===== src/rtl/nq_mem_pkg.sv =====
// Shared definitions for the NanoQuarter data-memory APB path.
package nq_mem_pkg;

  typedef enum logic [1:0] {
    ST_IDLE   = 2'd0,
    ST_SETUP  = 2'd1,
    ST_ACCESS = 2'd2
  } apb_state_e;

  localparam int NQ_ADDR_W  = 6;
  localparam int NQ_DATA_W  = 16;
  localparam int NQ_TIMEOUT = 15;

  // Width of a counter that must be able to hold the value TIMEOUT.
  function automatic int wait_cnt_w(input int timeout);
    return (timeout < 1) ? 1 : $clog2(timeout + 1);
  endfunction

endpackage


===== src/rtl/apb_dmem_master_if.sv =====
// Memory-stage request/response and APB bus signals of the data-memory master.
interface apb_dmem_master_if #(
  parameter int ADDR_W = 6,
  parameter int DATA_W = 16
);
  logic              req_valid;
  logic              req_ready;
  logic              req_write;
  logic [ADDR_W-1:0] req_addr;
  logic [DATA_W-1:0] req_wdata;
  logic              rsp_valid;
  logic [DATA_W-1:0] rsp_rdata;
  logic              rsp_err;
  logic              stall;
  logic              psel;
  logic              penable;
  logic              pwrite;
  logic [ADDR_W-1:0] paddr;
  logic [DATA_W-1:0] pwdata;
  logic              pready;
  logic              pslverr;
  logic [DATA_W-1:0] prdata;

  modport master (
    input  req_valid, req_write, req_addr, req_wdata,
    output req_ready, rsp_valid, rsp_rdata, rsp_err, stall,
    output psel, penable, pwrite, paddr, pwdata,
    input  pready, pslverr, prdata
  );

  modport slave (
    output req_valid, req_write, req_addr, req_wdata,
    input  req_ready, rsp_valid, rsp_rdata, rsp_err, stall,
    input  psel, penable, pwrite, paddr, pwdata,
    output pready, pslverr, prdata
  );
endinterface


===== src/rtl/apb_wait_timer.sv =====
// Saturating ACCESS wait-state counter; expired flags that the next wait reaches TIMEOUT.
module apb_wait_timer
  import nq_mem_pkg::*;
#(
  parameter int TIMEOUT = NQ_TIMEOUT
) (
  input  logic clk,
  input  logic rst,
  input  logic clear,
  input  logic enable,
  output logic expired
);

  localparam int CNT_W = wait_cnt_w(TIMEOUT);
  localparam logic [CNT_W-1:0] LIMIT = CNT_W'(TIMEOUT);
  localparam logic [CNT_W-1:0] LAST  = CNT_W'(TIMEOUT - 1);

  logic [CNT_W-1:0] count;

  // Count wait states, clear on a new request, hold at LIMIT.
  always_ff @(posedge clk) begin
    if (!rst) begin
      count <= '0;
    end else if (clear) begin
      count <= '0;
    end else if (enable && (count != LIMIT)) begin
      count <= count + CNT_W'(1);
    end
  end

  // Looks one increment ahead so the abort lands on the cycle the count hits TIMEOUT.
  assign expired = (count >= LAST);

endmodule


===== src/rtl/apb_dmem_master.sv =====
// APB master for the data memory: one load/store at a time, SETUP/ACCESS with waits and timeout.
module apb_dmem_master
  import nq_mem_pkg::*;
#(
  parameter int ADDR_W  = NQ_ADDR_W,
  parameter int DATA_W  = NQ_DATA_W,
  parameter int TIMEOUT = NQ_TIMEOUT
) (
  input logic               clk,
  input logic               rst,
  apb_dmem_master_if.master bus
);

  apb_state_e        state;
  apb_state_e        state_next;

  logic              write_q;
  logic [ADDR_W-1:0] addr_q;
  logic [DATA_W-1:0] wdata_q;

  logic              rsp_valid_q;
  logic [DATA_W-1:0] rsp_rdata_q;
  logic              rsp_err_q;

  logic              req_ready_c;
  logic              psel_c;
  logic              penable_c;
  logic              pwrite_c;
  logic [ADDR_W-1:0] paddr_c;
  logic [DATA_W-1:0] pwdata_c;
  logic              stall_c;

  logic              accept;
  logic              in_access;
  logic              wait_en;
  logic              expired;
  logic              abort;

  assign accept    = bus.req_valid & req_ready_c;
  assign in_access = (state == ST_ACCESS);
  assign wait_en   = in_access & ~bus.pready;
  assign abort     = wait_en & expired;

  apb_wait_timer #(
    .TIMEOUT (TIMEOUT)
  ) u_wait_timer (
    .clk     (clk),
    .rst     (rst),
    .clear   (accept),
    .enable  (wait_en),
    .expired (expired)
  );

  // State register.
  always_ff @(posedge clk) begin
    if (!rst) begin
      state <= ST_IDLE;
    end else begin
      state <= state_next;
    end
  end

  // Next-state logic: pready takes priority over an expiring timer.
  always_comb begin
    state_next = state;
    case (state)
      ST_IDLE:   if (accept) state_next = ST_SETUP;
      ST_SETUP:  state_next = ST_ACCESS;
      ST_ACCESS: if (bus.pready || abort) state_next = ST_IDLE;
      default:   state_next = ST_IDLE;
    endcase
  end

  // Output decode: bus address/data only driven outside IDLE.
  always_comb begin
    req_ready_c = 1'b0;
    psel_c      = 1'b0;
    penable_c   = 1'b0;
    pwrite_c    = 1'b0;
    paddr_c     = '0;
    pwdata_c    = '0;
    case (state)
      ST_IDLE: begin
        req_ready_c = rst;
      end
      ST_SETUP: begin
        psel_c   = 1'b1;
        pwrite_c = write_q;
        paddr_c  = addr_q;
        pwdata_c = wdata_q;
      end
      ST_ACCESS: begin
        psel_c    = 1'b1;
        penable_c = 1'b1;
        pwrite_c  = write_q;
        paddr_c   = addr_q;
        pwdata_c  = wdata_q;
      end
      default: ;
    endcase
    // Held in reset as well, so the pipeline never runs ahead of the memory port.
    stall_c = ~rst | (state != ST_IDLE) | (bus.req_valid & ~req_ready_c);
  end

  // Capture the accepted request; reset discards any transfer in flight.
  always_ff @(posedge clk) begin
    if (!rst) begin
      write_q <= 1'b0;
      addr_q  <= '0;
      wdata_q <= '0;
    end else if (accept) begin
      write_q <= bus.req_write;
      addr_q  <= bus.req_addr;
      wdata_q <= bus.req_wdata;
    end
  end

  // Response registers: one-cycle valid pulse, data/error held until next completion.
  always_ff @(posedge clk) begin
    if (!rst) begin
      rsp_valid_q <= 1'b0;
      rsp_rdata_q <= '0;
      rsp_err_q   <= 1'b0;
    end else begin
      rsp_valid_q <= 1'b0;
      if (in_access && bus.pready) begin
        rsp_valid_q <= 1'b1;
        rsp_rdata_q <= write_q ? '0 : bus.prdata;
        rsp_err_q   <= bus.pslverr;
      end else if (abort) begin
        rsp_valid_q <= 1'b1;
        rsp_rdata_q <= '0;
        rsp_err_q   <= 1'b1;
      end
    end
  end

  assign bus.req_ready = req_ready_c;
  assign bus.stall     = stall_c;
  assign bus.psel      = psel_c;
  assign bus.penable   = penable_c;
  assign bus.pwrite    = pwrite_c;
  assign bus.paddr     = paddr_c;
  assign bus.pwdata    = pwdata_c;
  assign bus.rsp_valid = rsp_valid_q;
  assign bus.rsp_rdata = rsp_rdata_q;
  assign bus.rsp_err   = rsp_err_q;

endmodule


===== src/flat_wrapper.sv =====
// flat-port wrapper written by rule: the top's interface ports become plain ports
module apb_dmem_master_flat import nq_mem_pkg::*;
#(
  parameter int ADDR_W  = NQ_ADDR_W,
  parameter int DATA_W  = NQ_DATA_W,
  parameter int TIMEOUT = NQ_TIMEOUT
)
  (clk, rst, bus_req_valid, bus_req_write, bus_req_addr, bus_req_wdata, bus_req_ready, bus_rsp_valid, bus_rsp_rdata, bus_rsp_err, bus_stall, bus_psel, bus_penable, bus_pwrite, bus_paddr, bus_pwdata, bus_pready, bus_pslverr, bus_prdata);
  apb_dmem_master_if #(.ADDR_W(ADDR_W), .DATA_W(DATA_W)) bus_i ();
  input logic clk;
  input logic rst;
  input wire logic [$bits(bus_i.req_valid)-1:0] bus_req_valid;
  input wire logic [$bits(bus_i.req_write)-1:0] bus_req_write;
  input wire logic [$bits(bus_i.req_addr)-1:0] bus_req_addr;
  input wire logic [$bits(bus_i.req_wdata)-1:0] bus_req_wdata;
  output wire logic [$bits(bus_i.req_ready)-1:0] bus_req_ready;
  output wire logic [$bits(bus_i.rsp_valid)-1:0] bus_rsp_valid;
  output wire logic [$bits(bus_i.rsp_rdata)-1:0] bus_rsp_rdata;
  output wire logic [$bits(bus_i.rsp_err)-1:0] bus_rsp_err;
  output wire logic [$bits(bus_i.stall)-1:0] bus_stall;
  output wire logic [$bits(bus_i.psel)-1:0] bus_psel;
  output wire logic [$bits(bus_i.penable)-1:0] bus_penable;
  output wire logic [$bits(bus_i.pwrite)-1:0] bus_pwrite;
  output wire logic [$bits(bus_i.paddr)-1:0] bus_paddr;
  output wire logic [$bits(bus_i.pwdata)-1:0] bus_pwdata;
  input wire logic [$bits(bus_i.pready)-1:0] bus_pready;
  input wire logic [$bits(bus_i.pslverr)-1:0] bus_pslverr;
  input wire logic [$bits(bus_i.prdata)-1:0] bus_prdata;
  assign bus_i.req_valid = bus_req_valid;
  assign bus_i.req_write = bus_req_write;
  assign bus_i.req_addr = bus_req_addr;
  assign bus_i.req_wdata = bus_req_wdata;
  assign bus_req_ready = bus_i.req_ready;
  assign bus_rsp_valid = bus_i.rsp_valid;
  assign bus_rsp_rdata = bus_i.rsp_rdata;
  assign bus_rsp_err = bus_i.rsp_err;
  assign bus_stall = bus_i.stall;
  assign bus_psel = bus_i.psel;
  assign bus_penable = bus_i.penable;
  assign bus_pwrite = bus_i.pwrite;
  assign bus_paddr = bus_i.paddr;
  assign bus_pwdata = bus_i.pwdata;
  assign bus_i.pready = bus_pready;
  assign bus_i.pslverr = bus_pslverr;
  assign bus_i.prdata = bus_prdata;
  apb_dmem_master #(.ADDR_W(ADDR_W), .DATA_W(DATA_W), .TIMEOUT(TIMEOUT)) u_core (.clk(clk), .rst(rst), .bus(bus_i));
endmodule

===== config.mk =====
export PLATFORM = ihp-sg13g2
export DESIGN_NAME = apb_dmem_master_flat
export DESIGN_NICKNAME = d
export VERILOG_FILES = /design/src/rtl/nq_mem_pkg.sv /design/src/rtl/apb_dmem_master_if.sv /design/src/rtl/apb_wait_timer.sv /design/src/rtl/apb_dmem_master.sv /design/src/flat_wrapper.sv
export SDC_FILE = /design/constraint.sdc
export NUM_CORES = 1
export LEC_CHECK = 0
export ABC_CLOCK_PERIOD_IN_PS = 900
export BUFFER_PORTS_ARGS = -buffer_cell sg13g2_buf_4
export CORE_UTILIZATION = 40
export CTS_CLUSTER_DIAMETER = 60
export DETAILED_ROUTE_END_ITERATION = 10
export PLACE_DENSITY = 0.71
export SLEW_MARGIN = 10
export SYNTH_ARGS = -nofsm -noshare
export SYNTH_HDL_FRONTEND = slang
export SYNTH_SLANG_ARGS = --single-unit

===== constraint.sdc =====
create_clock -name clk -period 0.9 [get_ports clk]
set_clock_uncertainty 0.1 [all_clocks]
set_input_delay 0.18 -clock clk [delete_from_list [all_inputs] [get_ports clk]]
set_output_delay 0.18 -clock clk [all_outputs]
set_load 0.1 [all_outputs]

# Word level (Yosys, flattened, before mapping)
# Cells that the tools add are included.
[op_classes]
addsub = 1
multipliers = 0
n_div = 0
n_lt_le_gt_ge = 1
n_eq_ne = 5
n_shift = 0
mux = 16
bitwise_logic = 9
n_reduce_logical = 9
[ops]
columns = ["cell", "n"]
rows = [
  ["16-bit 2-to-1 mux", 4],
  ["1-bit 2-to-1 mux", 8],
  ["6-bit 2-to-1 mux", 1],
  ["2-bit case mux with 3 select lines", 1],
  ["4-bit by 1-bit adder with 4-bit output, second input constant", 1],
  ["1-bit bitwise AND", 4],
  ["4-bit >= comparator, second input constant", 1],
  ["2-bit 2-to-1 mux", 2],
  ["4-bit inequality test, second input constant", 1],
  ["2-bit nonzero test", 2],
  ["2-bit OR reduction", 2],
  ["1-bit inverter", 3],
  ["2-bit by 1-bit equality test with 1-bit output, second input constant", 1],
  ["2-bit equality test, second input constant", 1],
  ["1-bit logical AND", 2],
  ["2-bit logical NOT", 1],
  ["2-bit by 1-bit inequality test with 1-bit output, second input constant", 1],
  ["2-bit inequality test, second input constant", 1],
  ["1-bit OR", 2],
  ["2-bit AND reduction", 1],
  ["1-bit logical OR", 1],
]
[totals]
ff_bits = 47
latch_bits = 0
ram_bits = 0
romBits = 0
input_bits = 44
output_inout_bits = 45
wordCells = 49
n_memories = 0

# Logic depth before layout (Yosys ltp)
# Gate-level depths: netlist of the first run.
[logic_depth]
depth_word = 6
ltp_mapped = 6
depth_no_buf = 4

# Cells and area by module
# Synthesis of the first run repeated with hierarchy kept, for this count alone.
[hier_totals]
cells_unflattened = 222
hier_area_um2 = 4196.7
[by_module_without_submodules]
columns = ["mod", "instances", "cells_per_inst", "area_each_um2", "seq_area_each_um2"]
rows = [
  ["apb_dmem_master", 1, 200, 3841.1, 2106.5],
  ["apb_wait_timer", 1, 22, 355.6, 196.0],
]

# Worst setup path before layout of the first run
# Ideal clock, no wire load.
[synth_timing]
path_kind = "input-to-output"
start = "in rst"
end = "out bus_req_ready"
arrival_time_ns = 1.578
slack_ns = -0.958
path_stages = 5
path_buffers = 2
cell_sequence = "buf_8 -> nor2b_2 -> buf_2 -> nand2b_1 -> inv_1"
[synth_via]
elab_chain_len = 1
[synth_lines]
columns = ["item", "line_no", "rtl"]
rows = [
  ["from (decl)", "flat_wrapper.sv:11", "input logic rst;"],
  ["1-bit 2-to-1 mux", "apb_dmem_master.sv:82", "case (state)"],
  ["to (decl)", "flat_wrapper.sv:16", "output wire logic [$bits(bus_i.req_ready)-1:0] bus_req_ready;"],
]
# Every way passes these cells.

# Worst setup path after layout of the first run
[layout_timing]
start = "reg u_core.state[1]"
end = "out bus_pwdata[3]"
[layout_via]
elab_chain_len = 3
word_cells_on_any_way = 4
[layout_lines]
columns = ["item", "line_no", "rtl"]
rows = [
  ["from (decl)", "apb_dmem_master.sv:14", "apb_state_e state;"],
  ["from (signal assigned)", "apb_dmem_master.sv:59", "state <= state_next;"],
  ["2-bit by 1-bit equality test with 1-bit output or 2-bit equality test (tied branches)", "apb_dmem_master.sv:82", ""],
  ["2-bit OR reduction (no line) (*)", "-", ""],
  ["16-bit 2-to-1 mux (*)", "apb_dmem_master.sv:82", ""],
  ["to (decl)", "flat_wrapper.sv:25", "output wire logic [$bits(bus_i.pwdata)-1:0] bus_pwdata;"],
]
# Mark *: on every way between the ends. The rest lies on a longest branch, timed or not.

==> flow_summary.html, run 1 <==
<table>
<tr><th>Metric</th><th>Value</th></tr>
<tr><th colspan="2">Logic synthesis</th></tr>
<tr><td>Share of the synthesized area in the top cell type</td><td>53.6%</td></tr>
<tr><td>Number of distinct library cells after synthesis</td><td>26</td></tr>
<tr><td>Synthesis-stage register bit count</td><td>47</td></tr>
<tr><td>Post-synthesis cell count</td><td>268</td></tr>
<tr><td>Total of warnings raised by yosys</td><td>1</td></tr>
<tr><td>Syn avg cell area</td><td>16.0 sq um</td></tr>
<tr><td>Sequential-to-total area share from yosys stat</td><td>53.6%</td></tr>
<tr><td>Most area-hungry cell type in the Yosys netlist</td><td>dfrbpq_1</td></tr>
<tr><td>Post-synthesis instance area</td><td>4290 sq um</td></tr>
<tr><td>Top area cells in the synthesized netlist</td><td>dfrbpq_1 (54%), o21ai_1 (8.9%), a21oi_1 (5.3%), nand3_1 (5.3%), and2_1 (5.1%)</td></tr>
<tr><th colspan="2">Finish</th></tr>
<tr><td>Non-filler cells in the finished layout</td><td>470</td></tr>
<tr><td>Antenna diode count</td><td>0</td></tr>
<tr><td>Signed area change from the synthesized netlist to the final layout</td><td>82.1%</td></tr>
<tr><td>Share of final-layout standard cells stronger than drive strength 1</td><td>38.5%</td></tr>
<tr><td>Net count reported at finish</td><td>509</td></tr>
<tr><td>Core Util, Final</td><td>74.2%</td></tr>
<tr><th colspan="2">Pwr</th></tr>
<tr><td>Power density over the cells</td><td>626 nW/um^2</td></tr>
<tr><td>Worst VDD drop</td><td>8240 uV</td></tr>
<tr><td>Relative contribution of combinational cells to total power</td><td>21.0%</td></tr>
<tr><td>Overall power of the completed layout</td><td>4890 uW</td></tr>
<tr><td>Sequential share of power</td><td>60.1%</td></tr>
<tr><td>Leakage power figure</td><td>0.263 uW</td></tr>
<tr><td>Share of power burned in the clock network</td><td>18.9%</td></tr>
<tr><td>Internal Power</td><td>3890 uW</td></tr>
<tr><td>Net Sw Power</td><td>1000 uW</td></tr>
<tr><td>Fraction of power spent switching nets</td><td>20.5%</td></tr>
<tr><th colspan="2">Routing</th></tr>
<tr><td>Detailed Route Iter0 Violations</td><td>141</td></tr>
<tr><td>Count of unresolved DRC violations after routing</td><td>0</td></tr>
<tr><td>Top routing layer in use</td><td>Metal4</td></tr>
<tr><td>WL final</td><td>10.8 mm</td></tr>
<tr><td>Routed wire per std cell</td><td>23.0 um</td></tr>
<tr><td>Total Metal3 wirelength after detailed routing</td><td>4.55 mm</td></tr>
<tr><td>Wire length on Metal4</td><td>84 um</td></tr>
<tr><td>Drt via density</td><td>5.01</td></tr>
<tr><td>Post-route antenna net violation count</td><td>0</td></tr>
<tr><td>Detailed-routing iteration count for the pre-antenna-repair pass</td><td>4</td></tr>
<tr><td>Vias</td><td>2355</td></tr>
<tr><td>Wire length on Metal2</td><td>6.17 mm</td></tr>
<tr><th colspan="2">STA</th></tr>
<tr><td>Count of pins over their slew limit</td><td>0</td></tr>
<tr><td>Final Hold Viols</td><td>0</td></tr>
<tr><td>Fmax</td><td>780 MHz</td></tr>
<tr><td>Number of max-fanout violations in the final report</td><td>0</td></tr>
<tr><td>Final-report setup violation count</td><td>74</td></tr>
<tr><td>Hold WS</td><td>17.4 ps</td></tr>
<tr><td>Worst Max-Slew Pin Slew</td><td>278 ps</td></tr>
<tr><td>Worst slew margin</td><td>88.9%</td></tr>
<tr><td>Unrepaired setup endpoints after global routing</td><td>yes</td></tr>
<tr><td>Final worst path period need</td><td>1280 ps</td></tr>
<tr><td>Final worst-path cycle share</td><td>142%</td></tr>
<tr><td>Final WS setup</td><td>-382 ps</td></tr>
<tr><th colspan="2">Floorplanning</th></tr>
<tr><td>Placeable Area</td><td>10500 sq um</td></tr>
<tr><td>DIE AREA</td><td>19200 sq um</td></tr>
<tr><td>Initial standard-cell utilization of the core</td><td>40.8%</td></tr>
<tr><td>Tap cells</td><td>0</td></tr>
<tr><td>Num ports</td><td>89</td></tr>
<tr><td>Die H</td><td>139 um</td></tr>
<tr><td>Placement Rows</td><td>27</td></tr>
<tr><td>Width of the die</td><td>139 um</td></tr>
<tr><th colspan="2">Placed design</th></tr>
<tr><td>HPWL reported at the end of detailed placement</td><td>7.77 mm</td></tr>
<tr><td>GP Congestion</td><td>0.537</td></tr>
<tr><td>Worst-case setup slack after placement</td><td>-320 ps</td></tr>
<tr><td>Number of port buffers</td><td>88</td></tr>
<tr><td>Instance count after placement with tap cells included</td><td>436</td></tr>
<tr><th colspan="2">Setup path</th></tr>
<tr><td>Max FO, Critical Path</td><td>8</td></tr>
<tr><td>Cell repeated most along the worst path</td><td>buf_8</td></tr>
<tr><td>Largest stage delay on the critical path</td><td>200 ps</td></tr>
<tr><td>Cell with the biggest individual delay on the critical path</td><td>dfrbpq_2</td></tr>
<tr><td>Worst Setup Start Kind</td><td>register</td></tr>
<tr><td>Class of the most critical setup path</td><td>register to primary output</td></tr>
<tr><td>Cells along the critical path</td><td>xor2_1 -&gt; buf_8 -&gt; buf_8 -&gt; and2_2 -&gt; buf_16</td></tr>
<tr><td>Crit path required time</td><td>620 ps</td></tr>
<tr><td>Number of buffer and inverter instances along the worst setup path</td><td>3</td></tr>
<tr><td>R2r setup slk</td><td>-300 ps</td></tr>
<tr><td>Length in cells of the worst reg-to-reg path</td><td>9</td></tr>
<tr><td>Critical path capture point type</td><td>primary output</td></tr>
<tr><td>Delay-heaviest family, CP</td><td>buffers and inverters</td></tr>
<tr><td>Endpoint of the worst register-to-register path</td><td>u_core.bus.rsp_rdata[7]</td></tr>
<tr><td>Crit path arrival time</td><td>1000 ps</td></tr>
<tr><td>Worst flop-to-flop path startpoint</td><td>u_core.state[0]</td></tr>
<tr><th colspan="2">Global route</th></tr>
<tr><td>Number of antenna violations at the first check in global routing</td><td>0</td></tr>
<tr><td>Wire length of the first global-routing pass</td><td>15.9 mm</td></tr>
<tr><td>Global route overflow</td><td>0</td></tr>
<tr><td>Largest net degree at the start of global routing</td><td>9</td></tr>
<tr><td>Vias in the first global route</td><td>2445</td></tr>
<tr><td>Overall global routing resource usage</td><td>7.28%</td></tr>
<tr><th colspan="2">Clock tree</th></tr>
<tr><td>Clock insertion delay at the later pin of the skew report</td><td>230 ps</td></tr>
<tr><td>Total clock buffers created by CTS</td><td>9</td></tr>
<tr><td>CTS Sinks</td><td>47</td></tr>
<tr><td>CTS tree</td><td>built</td></tr>
<tr><td>Buffer levels on the longest clock path</td><td>2</td></tr>
<tr><td>Buffer type at the clock tree root</td><td>buf_4</td></tr>
<tr><td>Level count of the clock H-tree</td><td>3</td></tr>
<tr><td>Worst-path clk slew</td><td>50 ps</td></tr>
<tr><th colspan="2">Worst hold path</th></tr>
<tr><td>Worst hold-check path type</td><td>input port to register</td></tr>
<tr><td>Worst hold path cell count</td><td>3</td></tr>
<tr><td>Hold Path Sink</td><td>u_core.wdata_q[2]</td></tr>
<tr><td>Hold path start</td><td>bus_req_wdata[2]</td></tr>
<tr><th colspan="2">Outcome</th></tr>
<tr><td>Violations in the final reports</td><td>negative setup slack</td></tr>
<tr><td>Outcome</td><td>finished with violations</td></tr>
<tr><th colspan="2">Job</th></tr>
<tr><td>Max-capacitance violation count</td><td>0</td></tr>
</table>
==> state kept, by name (all words and copies together), names as in the netlist <==
signal	count
u_core.addr_q	6
u_core.bus.rsp_err	1
u_core.u_wait_timer.count	4
u_core.wdata_q	16
u_core.bus.rsp_rdata	16
u_core.write_q	1
u_core.bus.rsp_valid	1
u_core.state	2
==> layout by cell type (no fill, tap or decap), drive strengths merged <==
cell type	count
nand2b	6
or3	16
o21ai	42
nor3	1
xor2	1
nor2	4
a221oi	3
dlygate4sd3	2
dfrbpq	47
a22oi	1
buf	173
and3	2
nand3	25
nand2	2
nand3b	2
nand4	1
a21oi	25
nor2b	5
inv	40
and2	24
tiehi	47
and4	1
==> final cells by class <==
class                   count  area (sq um)
tie cells                  47           341
clock buffers              15           174
clock inverters             1          5.44
multi-input cells         161          1640
repair buffers            160          3110
flip-flops and latches     47          2310
inverters                  39           247
fillers                   451          2720
==> per-stage QoR <==
step	area, sq um	setup TNS [ps]
after CTS	7170	-17370
after global placement	6380	-11980
after global routing	7820	-24960
final	7820	-20920
after detailed placement	6380	-13630
after floorplan	4780	-6170
==> worst register-to-register path, stage delays in order (launching register included) <==
cell and delay (ps):
dfrbpq_2 190, buf_1 60, buf_2 80, buf_8 80, nand2b_2 110, buf_1 80
a22oi_1 120, buf_8 130, buf_16 80, o21ai_1 60
==> synth_stat cells <==
master     n
nor3_1     1
inv_2      1
nor2b_2    2
nand2b_1   6
dfrbpq_1  47
inv_1     38
a22oi_1    1
a221oi_1   3
tiehi      1
nand4_1    1
and2_1    24
buf_4      2
a21oi_1   25
xor2_1     1
nand2_1    2
o21ai_1   42
nand3_1   25
buf_8      2
buf_2      9
buf_1      7
and4_1     1
or3_1     16
nor2b_1    3
and3_1     2
nand3b_1   2
nor2_1     4
==> metal layers <==
metal | track usage [%] | up-vias
Metal5 | 0 | -
Metal4 | 0 | 0
Metal3 | 11.7 | 12
Metal2 | 18.2 | 1062
Metal1 | - | 1281
==> worst max-delay path by stage <==
stage	start	to	slack, ps	cells past startpoint
floorplan	rst	bus_req_ready	-660	5
global placement	u_core.state[1]	bus_pwdata[6]	-280	4
detailed placement	u_core.state[1]	bus_pwdata[3]	-320	4
CTS	u_core.state[1]	bus_pwdata[3]	-360	5
global route	u_core.state[1]	bus_pwdata[3]	-450	5
finish	u_core.state[1]	bus_pwdata[3]	-380	5
==> logic make-up (layout without fill, tap and decap cells) <==
| logic type | after synthesis | after routing | share of synthesized area [%] |
|---|---|---|---|
| compound gates | 71 | 71 | 15.4 |
| other cells | 1 | 47 | 0.169 |
| flops | 47 | 47 | 53.6 |
| simple gates | 89 | 89 | 20.6 |
| buf+inv | 59 | 215 | 9.85 |
| xor+xnor | 1 | 1 | 0.338 |
==> power groups by stage <==
stage,sequential [uW],clock [uW],combinational (uW)
floorplan,3040,0,376
global placement,2970,0,737
detailed placement,2980,0,744
CTS,2940,951,880
global route,2940,1020,1080
finish,2940,923,1030
==> repair_timing <==
item | 4_1_cts | 5_1_grt
hold endpoints to repair | 0 | 2
gates resized for setup | 51 | 51
hold buffers | 0 | 2
setup buffers | 9 | 10
pin swaps | 18 | 27
setup endpoints to repair | 75 | 89
Power figures use the tool's default switching activity.
==> run 2: changes to the inputs <==
--- a/config.mk
+++ b/config.mk
@@ -11,6 +11,7 @@
 export CTS_CLUSTER_DIAMETER = 60
 export DETAILED_ROUTE_END_ITERATION = 10
 export PLACE_DENSITY = 0.71
+export REMOVE_ABC_BUFFERS = 1
 export SLEW_MARGIN = 10
 export SYNTH_ARGS = -nofsm -noshare
 export SYNTH_HDL_FRONTEND = slang
==> flow_summary.html, run 2 (same netlist as run 1, synthesis figures left out) <==
<table>
<tr><th>Metric</th><th>Value</th></tr>
<tr><th colspan="2">STA</th></tr>
<tr><td>Worst slew margin</td><td>93.3% (was 88.9%)</td></tr>
<tr><td>Final WS setup</td><td>-413 ps (was -382 ps)</td></tr>
<tr><td>Final Hold Viols</td><td>0 (unchanged)</td></tr>
<tr><td>Number of max-fanout violations in the final report</td><td>0 (unchanged)</td></tr>
<tr><td>Final worst path period need</td><td>1310 ps (was 1280 ps)</td></tr>
<tr><td>Worst Max-Slew Pin Slew</td><td>167 ps (was 278 ps)</td></tr>
<tr><td>Count of pins over their slew limit</td><td>0 (unchanged)</td></tr>
<tr><td>Final worst-path cycle share</td><td>146% (was 142%)</td></tr>
<tr><td>Unrepaired setup endpoints after global routing</td><td>yes (unchanged)</td></tr>
<tr><td>Fmax</td><td>761 MHz (was 780 MHz)</td></tr>
<tr><td>Setup tns final</td><td>-18890 ps (was -20920 ps)</td></tr>
<tr><td>Final-report setup violation count</td><td>74 (unchanged)</td></tr>
<tr><td>Hold WS</td><td>31.3 ps (was 17.4 ps)</td></tr>
<tr><th colspan="2">Placed design</th></tr>
<tr><td>Instance count after placement with tap cells included</td><td>440 (was 436)</td></tr>
<tr><td>Number of port buffers</td><td>88 (unchanged)</td></tr>
<tr><td>Worst-case setup slack after placement</td><td>-224 ps (was -320 ps)</td></tr>
<tr><td>HPWL reported at the end of detailed placement</td><td>7.78 mm (was 7.77 mm)</td></tr>
<tr><td>GP Congestion</td><td>0.541 (was 0.537)</td></tr>
<tr><th colspan="2">Global route</th></tr>
<tr><td>Largest net degree at the start of global routing</td><td>9 (unchanged)</td></tr>
<tr><td>Global route overflow</td><td>0 (unchanged)</td></tr>
<tr><td>Wire length of the first global-routing pass</td><td>15.8 mm (was 15.9 mm)</td></tr>
<tr><td>Vias in the first global route</td><td>2469 (was 2445)</td></tr>
<tr><td>Overall global routing resource usage</td><td>7.27% (was 7.28%)</td></tr>
<tr><td>Number of antenna violations at the first check in global routing</td><td>0 (unchanged)</td></tr>
<tr><th colspan="2">Routing</th></tr>
<tr><td>Drt via density</td><td>5.18 (was 5.01)</td></tr>
<tr><td>Routed wire per std cell</td><td>23.0 um (about the same)</td></tr>
<tr><td>Vias</td><td>2410 (was 2355)</td></tr>
<tr><td>Detailed Route Iter0 Violations</td><td>144 (was 141)</td></tr>
<tr><td>Count of unresolved DRC violations after routing</td><td>0 (unchanged)</td></tr>
<tr><td>Detailed-routing iteration count for the pre-antenna-repair pass</td><td>4 (unchanged)</td></tr>
<tr><td>Post-route antenna net violation count</td><td>0 (unchanged)</td></tr>
<tr><td>WL final</td><td>10.7 mm (was 10.8 mm)</td></tr>
<tr><th colspan="2">Setup path</th></tr>
<tr><td>CP startpoint</td><td>u_core.state[0] (was u_core.state[1])</td></tr>
<tr><td>Worst Setup Start Kind</td><td>register (unchanged)</td></tr>
<tr><td>Critical path capture point type</td><td>primary output (unchanged)</td></tr>
<tr><td>Endpoint of the worst register-to-register path</td><td>u_core.bus.rsp_rdata[7] (unchanged)</td></tr>
<tr><td>Max FO, Critical Path</td><td>8 (unchanged)</td></tr>
<tr><td>Length in cells of the worst reg-to-reg path</td><td>7 (was 9)</td></tr>
<tr><td>Class of the most critical setup path</td><td>register to primary output (unchanged)</td></tr>
<tr><td>Destination of the critical timing path</td><td>bus_pwdata[15] (was bus_pwdata[3])</td></tr>
<tr><td>Crit path required time</td><td>620 ps (about the same)</td></tr>
<tr><td>Worst flop-to-flop path startpoint</td><td>u_core.state[0] (unchanged)</td></tr>
<tr><td>R2r setup slk</td><td>-250 ps (was -300 ps)</td></tr>
<tr><td>Crit path arrival time</td><td>1030 ps (was 1000 ps)</td></tr>
<tr><th colspan="2">Job</th></tr>
<tr><td>Max-capacitance violation count</td><td>0 (unchanged)</td></tr>
<tr><th colspan="2">Floorplanning</th></tr>
<tr><td>Initial standard-cell utilization of the core</td><td>40.8% (unchanged)</td></tr>
<tr><td>Placement Rows</td><td>27 (unchanged)</td></tr>
<tr><td>Die H</td><td>139 um (unchanged)</td></tr>
<tr><td>Tap cells</td><td>0 (unchanged)</td></tr>
<tr><td>Width of the die</td><td>139 um (unchanged)</td></tr>
<tr><td>Num ports</td><td>89 (unchanged)</td></tr>
<tr><td>Placeable Area</td><td>10500 sq um (unchanged)</td></tr>
<tr><td>DIE AREA</td><td>19200 sq um (unchanged)</td></tr>
<tr><th colspan="2">Pwr</th></tr>
<tr><td>Net Sw Power</td><td>952 uW (was 1000 uW)</td></tr>
<tr><td>Power density over the cells</td><td>628 nW/um^2 (was 626 nW/um^2)</td></tr>
<tr><td>Worst VDD drop</td><td>6590 uV (was 8240 uV)</td></tr>
<tr><td>Leakage power figure</td><td>0.272 uW (was 0.263 uW)</td></tr>
<tr><td>Relative contribution of combinational cells to total power</td><td>21.6% (was 21.0%)</td></tr>
<tr><td>Internal Power</td><td>3820 uW (was 3890 uW)</td></tr>
<tr><td>Share of power burned in the clock network</td><td>16.7% (was 18.9%)</td></tr>
<tr><td>Sequential share of power</td><td>61.6% (was 60.1%)</td></tr>
<tr><td>Fraction of power spent switching nets</td><td>19.9% (was 20.5%)</td></tr>
<tr><th colspan="2">Finish</th></tr>
<tr><td>Signed area change from the synthesized netlist to the final layout</td><td>77.1% (was 82.1%)</td></tr>
<tr><td>Share of final-layout standard cells stronger than drive strength 1</td><td>36.1% (was 38.5%)</td></tr>
<tr><td>Commonest non-fill, non-tap cell in the layout</td><td>buf_8 (was buf_4)</td></tr>
<tr><td>Combined flip-flop and latch cell area</td><td>2310 sq um (unchanged)</td></tr>
<tr><td>Antenna diode count</td><td>0 (unchanged)</td></tr>
<tr><td>Commonest non-fill, non-tap cells in the layout</td><td>buf_8 (67), buf_4 (59), tiehi (47) (was buf_4 (59), buf_8 (52), tiehi (47))</td></tr>
<tr><td>Area occupied by multi-input gates</td><td>1600 sq um (was 1640 sq um)</td></tr>
<tr><td>Net count reported at finish</td><td>510 (was 509)</td></tr>
<tr><td>Number of filler instances in the final layout</td><td>474 (was 451)</td></tr>
<tr><td>Non-filler cells in the finished layout</td><td>465 (was 470)</td></tr>
<tr><th colspan="2">Clock tree</th></tr>
<tr><td>Total clock buffers created by CTS</td><td>9 (unchanged)</td></tr>
<tr><td>Clock insertion delay at the later pin of the skew report</td><td>220 ps (was 230 ps)</td></tr>
<tr><td>Buffer levels on the longest clock path</td><td>2 (unchanged)</td></tr>
<tr><td>CTS tree</td><td>built (unchanged)</td></tr>
<tr><td>Level count of the clock H-tree</td><td>3 (unchanged)</td></tr>
<tr><td>Buffer type at the clock tree root</td><td>buf_4 (unchanged)</td></tr>
<tr><td>CTS Sinks</td><td>47 (unchanged)</td></tr>
<tr><td>Worst-path clk slew</td><td>50 ps (about the same)</td></tr>
<tr><th colspan="2">Outcome</th></tr>
<tr><td>Violations in the final reports</td><td>negative setup slack (unchanged)</td></tr>
<tr><td>Outcome</td><td>finished with violations (unchanged)</td></tr>
<tr><th colspan="2">Worst hold path</th></tr>
<tr><td>Worst hold-check path type</td><td>input port to register (unchanged)</td></tr>
</table>
run 2: cell count changes in the layout (fill, tap and decap cells not counted), moves of 7 or more:
| cell | previous run | this run |
|---|---|---|
| and2_1 | 1 | 17 |
| and2_2 | 23 | 7 |
| buf_1 | 28 | 21 |
| buf_16 | 18 | 9 |
| buf_8 | 52 | 67 |
run 2: routing by layer:
metal / wire length, um / global-route usage (%) / share of wire [%]
Metal3: 4490 / 11.1 / 42
Metal2: 5920 / 18.7 / 55
Metal5: 0 / 0 / 0
Metal4: 292 / 0.243 / 2.7
run 2: cell type report:
cell class	instances	area share, %
repair buffers	161	39.4
tie cells	47	4.49
multi-input cells	161	21.1
flip-flops and latches	47	30.3
clock buffers	9	1.72
inverters	39	2.94
clock inverters	1	0.0716
run 2: worst min path at each step:
stage	end	from	depth (start not counted)
after floorplan	u_core.state[1]	rst	2
after global routing	u_core.wdata_q[7]	bus_req_wdata[7]	3
after CTS	u_core.addr_q[0]	bus_req_addr[0]	3
after global placement	u_core.bus.rsp_rdata[8]	u_core.bus.rsp_rdata[8]	2
final	u_core.addr_q[2]	bus_req_addr[2]	3
after detailed placement	u_core.bus.rsp_rdata[9]	u_core.bus.rsp_rdata[9]	2
run 2: per-stage QoR:
step	utilization (%)	cell area (sq um)	power, uW
floorplan	-	4420	3340
global placement	60.9	6420	3740
detailed placement	60.9	6420	3750
CTS	67.2	7080	4660
global route	72.2	7600	4940
finish	72.2	7600	4780
run 2: timing repair:
action | in CTS | in global routing
hold endpoints to repair | 0 | 0
hold buffers | 0 | 0
endpoints found under the setup margin | 74 | 89
gates resized for setup | 46 | 65
pin swaps | 21 | 55
setup buffers | 14 | 6
run 2: power groups by stage:
| stage | Clock, uW | Combinational (uW) | Sequential, uW |
|---|---|---|---|
| 6_report | 799 | 1030 | 2940 |
| 4_1_cts | 821 | 896 | 2940 |
| 2_1_floorplan | 0 | 296 | 3040 |
| 3_3_place_gp | 0 | 770 | 2970 |
| 5_1_grt | 908 | 1090 | 2950 |
| 3_5_place_dp | 0 | 779 | 2970 |
run 2: critical path, stage by stage, from the launching register on:
cell and delay, ps:
dfrbpq_2 200, xor2_1 160, buf_8 140, buf_2 80, and2_1 110, buf_8 120
==> run 3: changes to the inputs <==
--- a/config.mk
+++ b/config.mk
@@ -5,7 +5,7 @@
 export SDC_FILE = /design/constraint.sdc
 export NUM_CORES = 1
 export LEC_CHECK = 0
-export ABC_CLOCK_PERIOD_IN_PS = 900
+export ABC_CLOCK_PERIOD_IN_PS = 1100
 export BUFFER_PORTS_ARGS = -buffer_cell sg13g2_buf_4
 export CORE_UTILIZATION = 40
 export CTS_CLUSTER_DIAMETER = 60
==> constraint.sdc (replaced) <==
create_clock -name clk -period 1.1 [get_ports clk]
set_clock_uncertainty 0.1 [all_clocks]
set_input_delay 0.22 -clock clk [delete_from_list [all_inputs] [get_ports clk]]
set_output_delay 0.22 -clock clk [all_outputs]
set_load 0.1 [all_outputs]
==> flow_summary.html, run 3 (same netlist as run 1, synthesis figures left out) <==
<table>
<tr><th>Metric</th><th>Value</th></tr>
<tr><th colspan="2">Outcome</th></tr>
<tr><td>Outcome</td><td>finished with violations (unchanged)</td></tr>
<tr><td>Violations in the final reports</td><td>negative setup slack (unchanged)</td></tr>
<tr><th colspan="2">STA</th></tr>
<tr><td>Final WS setup</td><td>-226 ps (was -413 ps)</td></tr>
<tr><td>Final-report setup violation count</td><td>45 (was 74)</td></tr>
<tr><td>Worst slew margin</td><td>91.6% (was 93.3%)</td></tr>
<tr><td>Final Hold Viols</td><td>0 (unchanged)</td></tr>
<tr><td>Setup tns final</td><td>-6350 ps (was -18890 ps)</td></tr>
<tr><td>Count of pins over their slew limit</td><td>0 (unchanged)</td></tr>
<tr><td>Final worst path period need</td><td>1330 ps</td></tr>
<tr><td>Fmax</td><td>754 MHz</td></tr>
<tr><td>Final worst-path cycle share</td><td>121%</td></tr>
<tr><td>Hold WS</td><td>63.5 ps (was 31.3 ps)</td></tr>
<tr><td>Worst Max-Slew Pin Slew</td><td>210 ps (was 167 ps)</td></tr>
<tr><td>Unrepaired setup endpoints after global routing</td><td>yes (unchanged)</td></tr>
<tr><td>Number of max-fanout violations in the final report</td><td>0 (unchanged)</td></tr>
<tr><th colspan="2">Global route</th></tr>
<tr><td>Vias in the first global route</td><td>2450 (was 2469)</td></tr>
<tr><td>Overall global routing resource usage</td><td>7.20% (was 7.27%)</td></tr>
<tr><td>Wire length of the first global-routing pass</td><td>15.5 mm (was 15.8 mm)</td></tr>
<tr><td>Largest net degree at the start of global routing</td><td>9 (unchanged)</td></tr>
<tr><td>Number of antenna violations at the first check in global routing</td><td>0 (unchanged)</td></tr>
<tr><td>Global route overflow</td><td>0 (unchanged)</td></tr>
<tr><th colspan="2">Routing</th></tr>
<tr><td>Detailed Route Iter0 Violations</td><td>168 (was 144)</td></tr>
<tr><td>Routed wire per std cell</td><td>22.5 um (was 23.0 um)</td></tr>
<tr><td>Post-route antenna net violation count</td><td>0 (unchanged)</td></tr>
<tr><td>Detailed-routing iteration count for the pre-antenna-repair pass</td><td>4 (unchanged)</td></tr>
<tr><td>Count of unresolved DRC violations after routing</td><td>0 (unchanged)</td></tr>
<tr><td>Drt via density</td><td>5.07 (was 5.18)</td></tr>
<tr><td>Vias</td><td>2265 (was 2410)</td></tr>
<tr><td>WL final</td><td>10.1 mm (was 10.7 mm)</td></tr>
<tr><th colspan="2">Floorplanning</th></tr>
<tr><td>Initial standard-cell utilization of the core</td><td>40.8% (unchanged)</td></tr>
<tr><td>DIE AREA</td><td>19200 sq um (unchanged)</td></tr>
<tr><td>Width of the die</td><td>139 um (unchanged)</td></tr>
<tr><td>Num ports</td><td>89 (unchanged)</td></tr>
<tr><td>Placement Rows</td><td>27 (unchanged)</td></tr>
<tr><td>Die H</td><td>139 um (unchanged)</td></tr>
<tr><td>Tap cells</td><td>0 (unchanged)</td></tr>
<tr><td>Placeable Area</td><td>10500 sq um (unchanged)</td></tr>
<tr><th colspan="2">Clock tree</th></tr>
<tr><td># hold bufs at CTS</td><td>0 (unchanged)</td></tr>
<tr><td>Level count of the clock H-tree</td><td>3 (unchanged)</td></tr>
<tr><td>Buffer levels on the longest clock path</td><td>2 (unchanged)</td></tr>
<tr><td>CTS Sinks</td><td>47 (unchanged)</td></tr>
<tr><td>CTS tree</td><td>built (unchanged)</td></tr>
<tr><td>Clock insertion delay at the later pin of the skew report</td><td>230 ps (was 220 ps)</td></tr>
<tr><td>Worst-path clk slew</td><td>50 ps (about the same)</td></tr>
<tr><td>Total clock buffers created by CTS</td><td>9 (unchanged)</td></tr>
<tr><td>Buffer type at the clock tree root</td><td>buf_4 (unchanged)</td></tr>
<tr><th colspan="2">Finish</th></tr>
<tr><td>Commonest non-fill, non-tap cells in the layout</td><td>buf_4 (78), tiehi (47), dfrbpq_1 (45) (was buf_8 (67), buf_4 (59), tiehi (47))</td></tr>
<tr><td>Non-filler cells in the finished layout</td><td>447 (was 465)</td></tr>
<tr><td>Net count reported at finish</td><td>492 (was 510)</td></tr>
<tr><td>Share of final-layout standard cells stronger than drive strength 1</td><td>34.2% (was 36.1%)</td></tr>
<tr><td>Signed area change from the synthesized netlist to the final layout</td><td>62.9% (was 77.1%)</td></tr>
<tr><td>Antenna diode count</td><td>0 (unchanged)</td></tr>
<tr><td>Summed area of non-filler cells in the final layout</td><td>6990 sq um (was 7600 sq um)</td></tr>
<tr><td>Commonest non-fill, non-tap cell in the layout</td><td>buf_4 (was buf_8)</td></tr>
<tr><th colspan="2">Placed design</th></tr>
<tr><td>HPWL reported at the end of detailed placement</td><td>7.67 mm (was 7.78 mm)</td></tr>
<tr><td>Instance count after placement with tap cells included</td><td>422 (was 440)</td></tr>
<tr><td>GP Congestion</td><td>0.541 (about the same)</td></tr>
<tr><td>Number of port buffers</td><td>88 (unchanged)</td></tr>
<tr><td>Instance area after placement</td><td>6120 sq um (was 6420 sq um)</td></tr>
<tr><th colspan="2">Job</th></tr>
<tr><td>Max-capacitance violation count</td><td>0 (unchanged)</td></tr>
<tr><th colspan="2">Pwr</th></tr>
<tr><td>Fraction of power spent switching nets</td><td>20.2% (was 19.9%)</td></tr>
<tr><td>Internal Power</td><td>3020 uW (was 3820 uW)</td></tr>
<tr><td>Relative contribution of combinational cells to total power</td><td>18.8% (was 21.6%)</td></tr>
<tr><td>Share of power burned in the clock network</td><td>17.7% (was 16.7%)</td></tr>
<tr><td>Power density over the cells</td><td>541 nW/um^2 (was 628 nW/um^2)</td></tr>
<tr><td>Net Sw Power</td><td>763 uW (was 952 uW)</td></tr>
<tr><td>Sequential share of power</td><td>63.5% (was 61.6%)</td></tr>
<tr><td>Leakage power figure</td><td>0.284 uW (was 0.272 uW)</td></tr>
<tr><td>Worst VDD drop</td><td>6040 uV (was 6590 uV)</td></tr>
<tr><th colspan="2">Setup path</th></tr>
<tr><td>Length in cells of the worst reg-to-reg path</td><td>8 (was 7)</td></tr>
<tr><td>Worst Setup Start Kind</td><td>register (unchanged)</td></tr>
<tr><td>Class of the most critical setup path</td><td>register to primary output (unchanged)</td></tr>
<tr><td>Critical path capture point type</td><td>primary output (unchanged)</td></tr>
<tr><td>Crit path required time</td><td>780 ps (was 620 ps)</td></tr>
<tr><td>Max FO, Critical Path</td><td>7 (was 8)</td></tr>
<tr><td>Crit path arrival time</td><td>1010 ps (was 1030 ps)</td></tr>
<tr><th colspan="2">Worst hold path</th></tr>
<tr><td>Worst hold path cell count</td><td>3 (unchanged)</td></tr>
<tr><td>Worst hold-check path type</td><td>input port to register (unchanged)</td></tr>
</table>
==> run 3: layout make-up <==
class	instances	area, sq um
fillers	537	3540
repair buffers	143	2390
clock buffers	9	131
flip-flops and latches	47	2310
clock inverters	1	5.44
inverters	39	220
multi-input cells	161	1600
tie cells	47	341
==> run 3: critical path: stages (launching register included) <==
cell,delay [ps]
dfrbpq_2,200
xor2_1,150
buf_8,120
buf_8,80
and2_1,110
buf_8,110
==> run 3: routing by layer <==
metal   vias to the layer above  wire length, um  part of all wire, %  GRT usage, %
Metal5                        -                7                0.070             0
Metal4                        2              169                  1.7             0
Metal3                       35             4480                   45          11.6
Metal2                      988             5400                   54          18.0
Metal1                     1240                -                    -             -
==> run 3: timing repair <==
item	CTS	global route
pin swaps	3	20
endpoints found under the setup margin	54	70
hold endpoints to repair	0	0
gates resized for setup	32	45
setup buffers	9	10
==> run 3: metrics by stage <==
stage	power, uW	util (%)	setup WS, ps
after global placement	3010	58.0	-20.2
after global routing	3920	66.4	-288
final	3790	66.4	-226
after floorplan	2730	-	-1020
after detailed placement	3020	58.1	-62.7
after CTS	3740	62.6	-235
==> run 3: worst paths after layout <==
kind,startpoint,to,slack (ps)
max,u_core.state[0],bus_pwdata[9],-230
min,bus_req_wdata[8],u_core.wdata_q[8],60
max reg2reg,u_core.state[0],u_core.bus.rsp_rdata[13],-80
min reg2reg,u_core.bus.rsp_rdata[0],u_core.bus.rsp_rdata[0],210
==> run 3: power by group through the flow <==
| stage | registers, uW | clock network (uW) | logic [uW] |
|---|---|---|---|
| after global routing | 2400 | 760 | 759 |
| after floorplan | 2490 | 0 | 242 |
| after detailed placement | 2430 | 0 | 582 |
| after CTS | 2400 | 699 | 638 |
| after global placement | 2430 | 0 | 574 |
| final | 2400 | 669 | 712 |
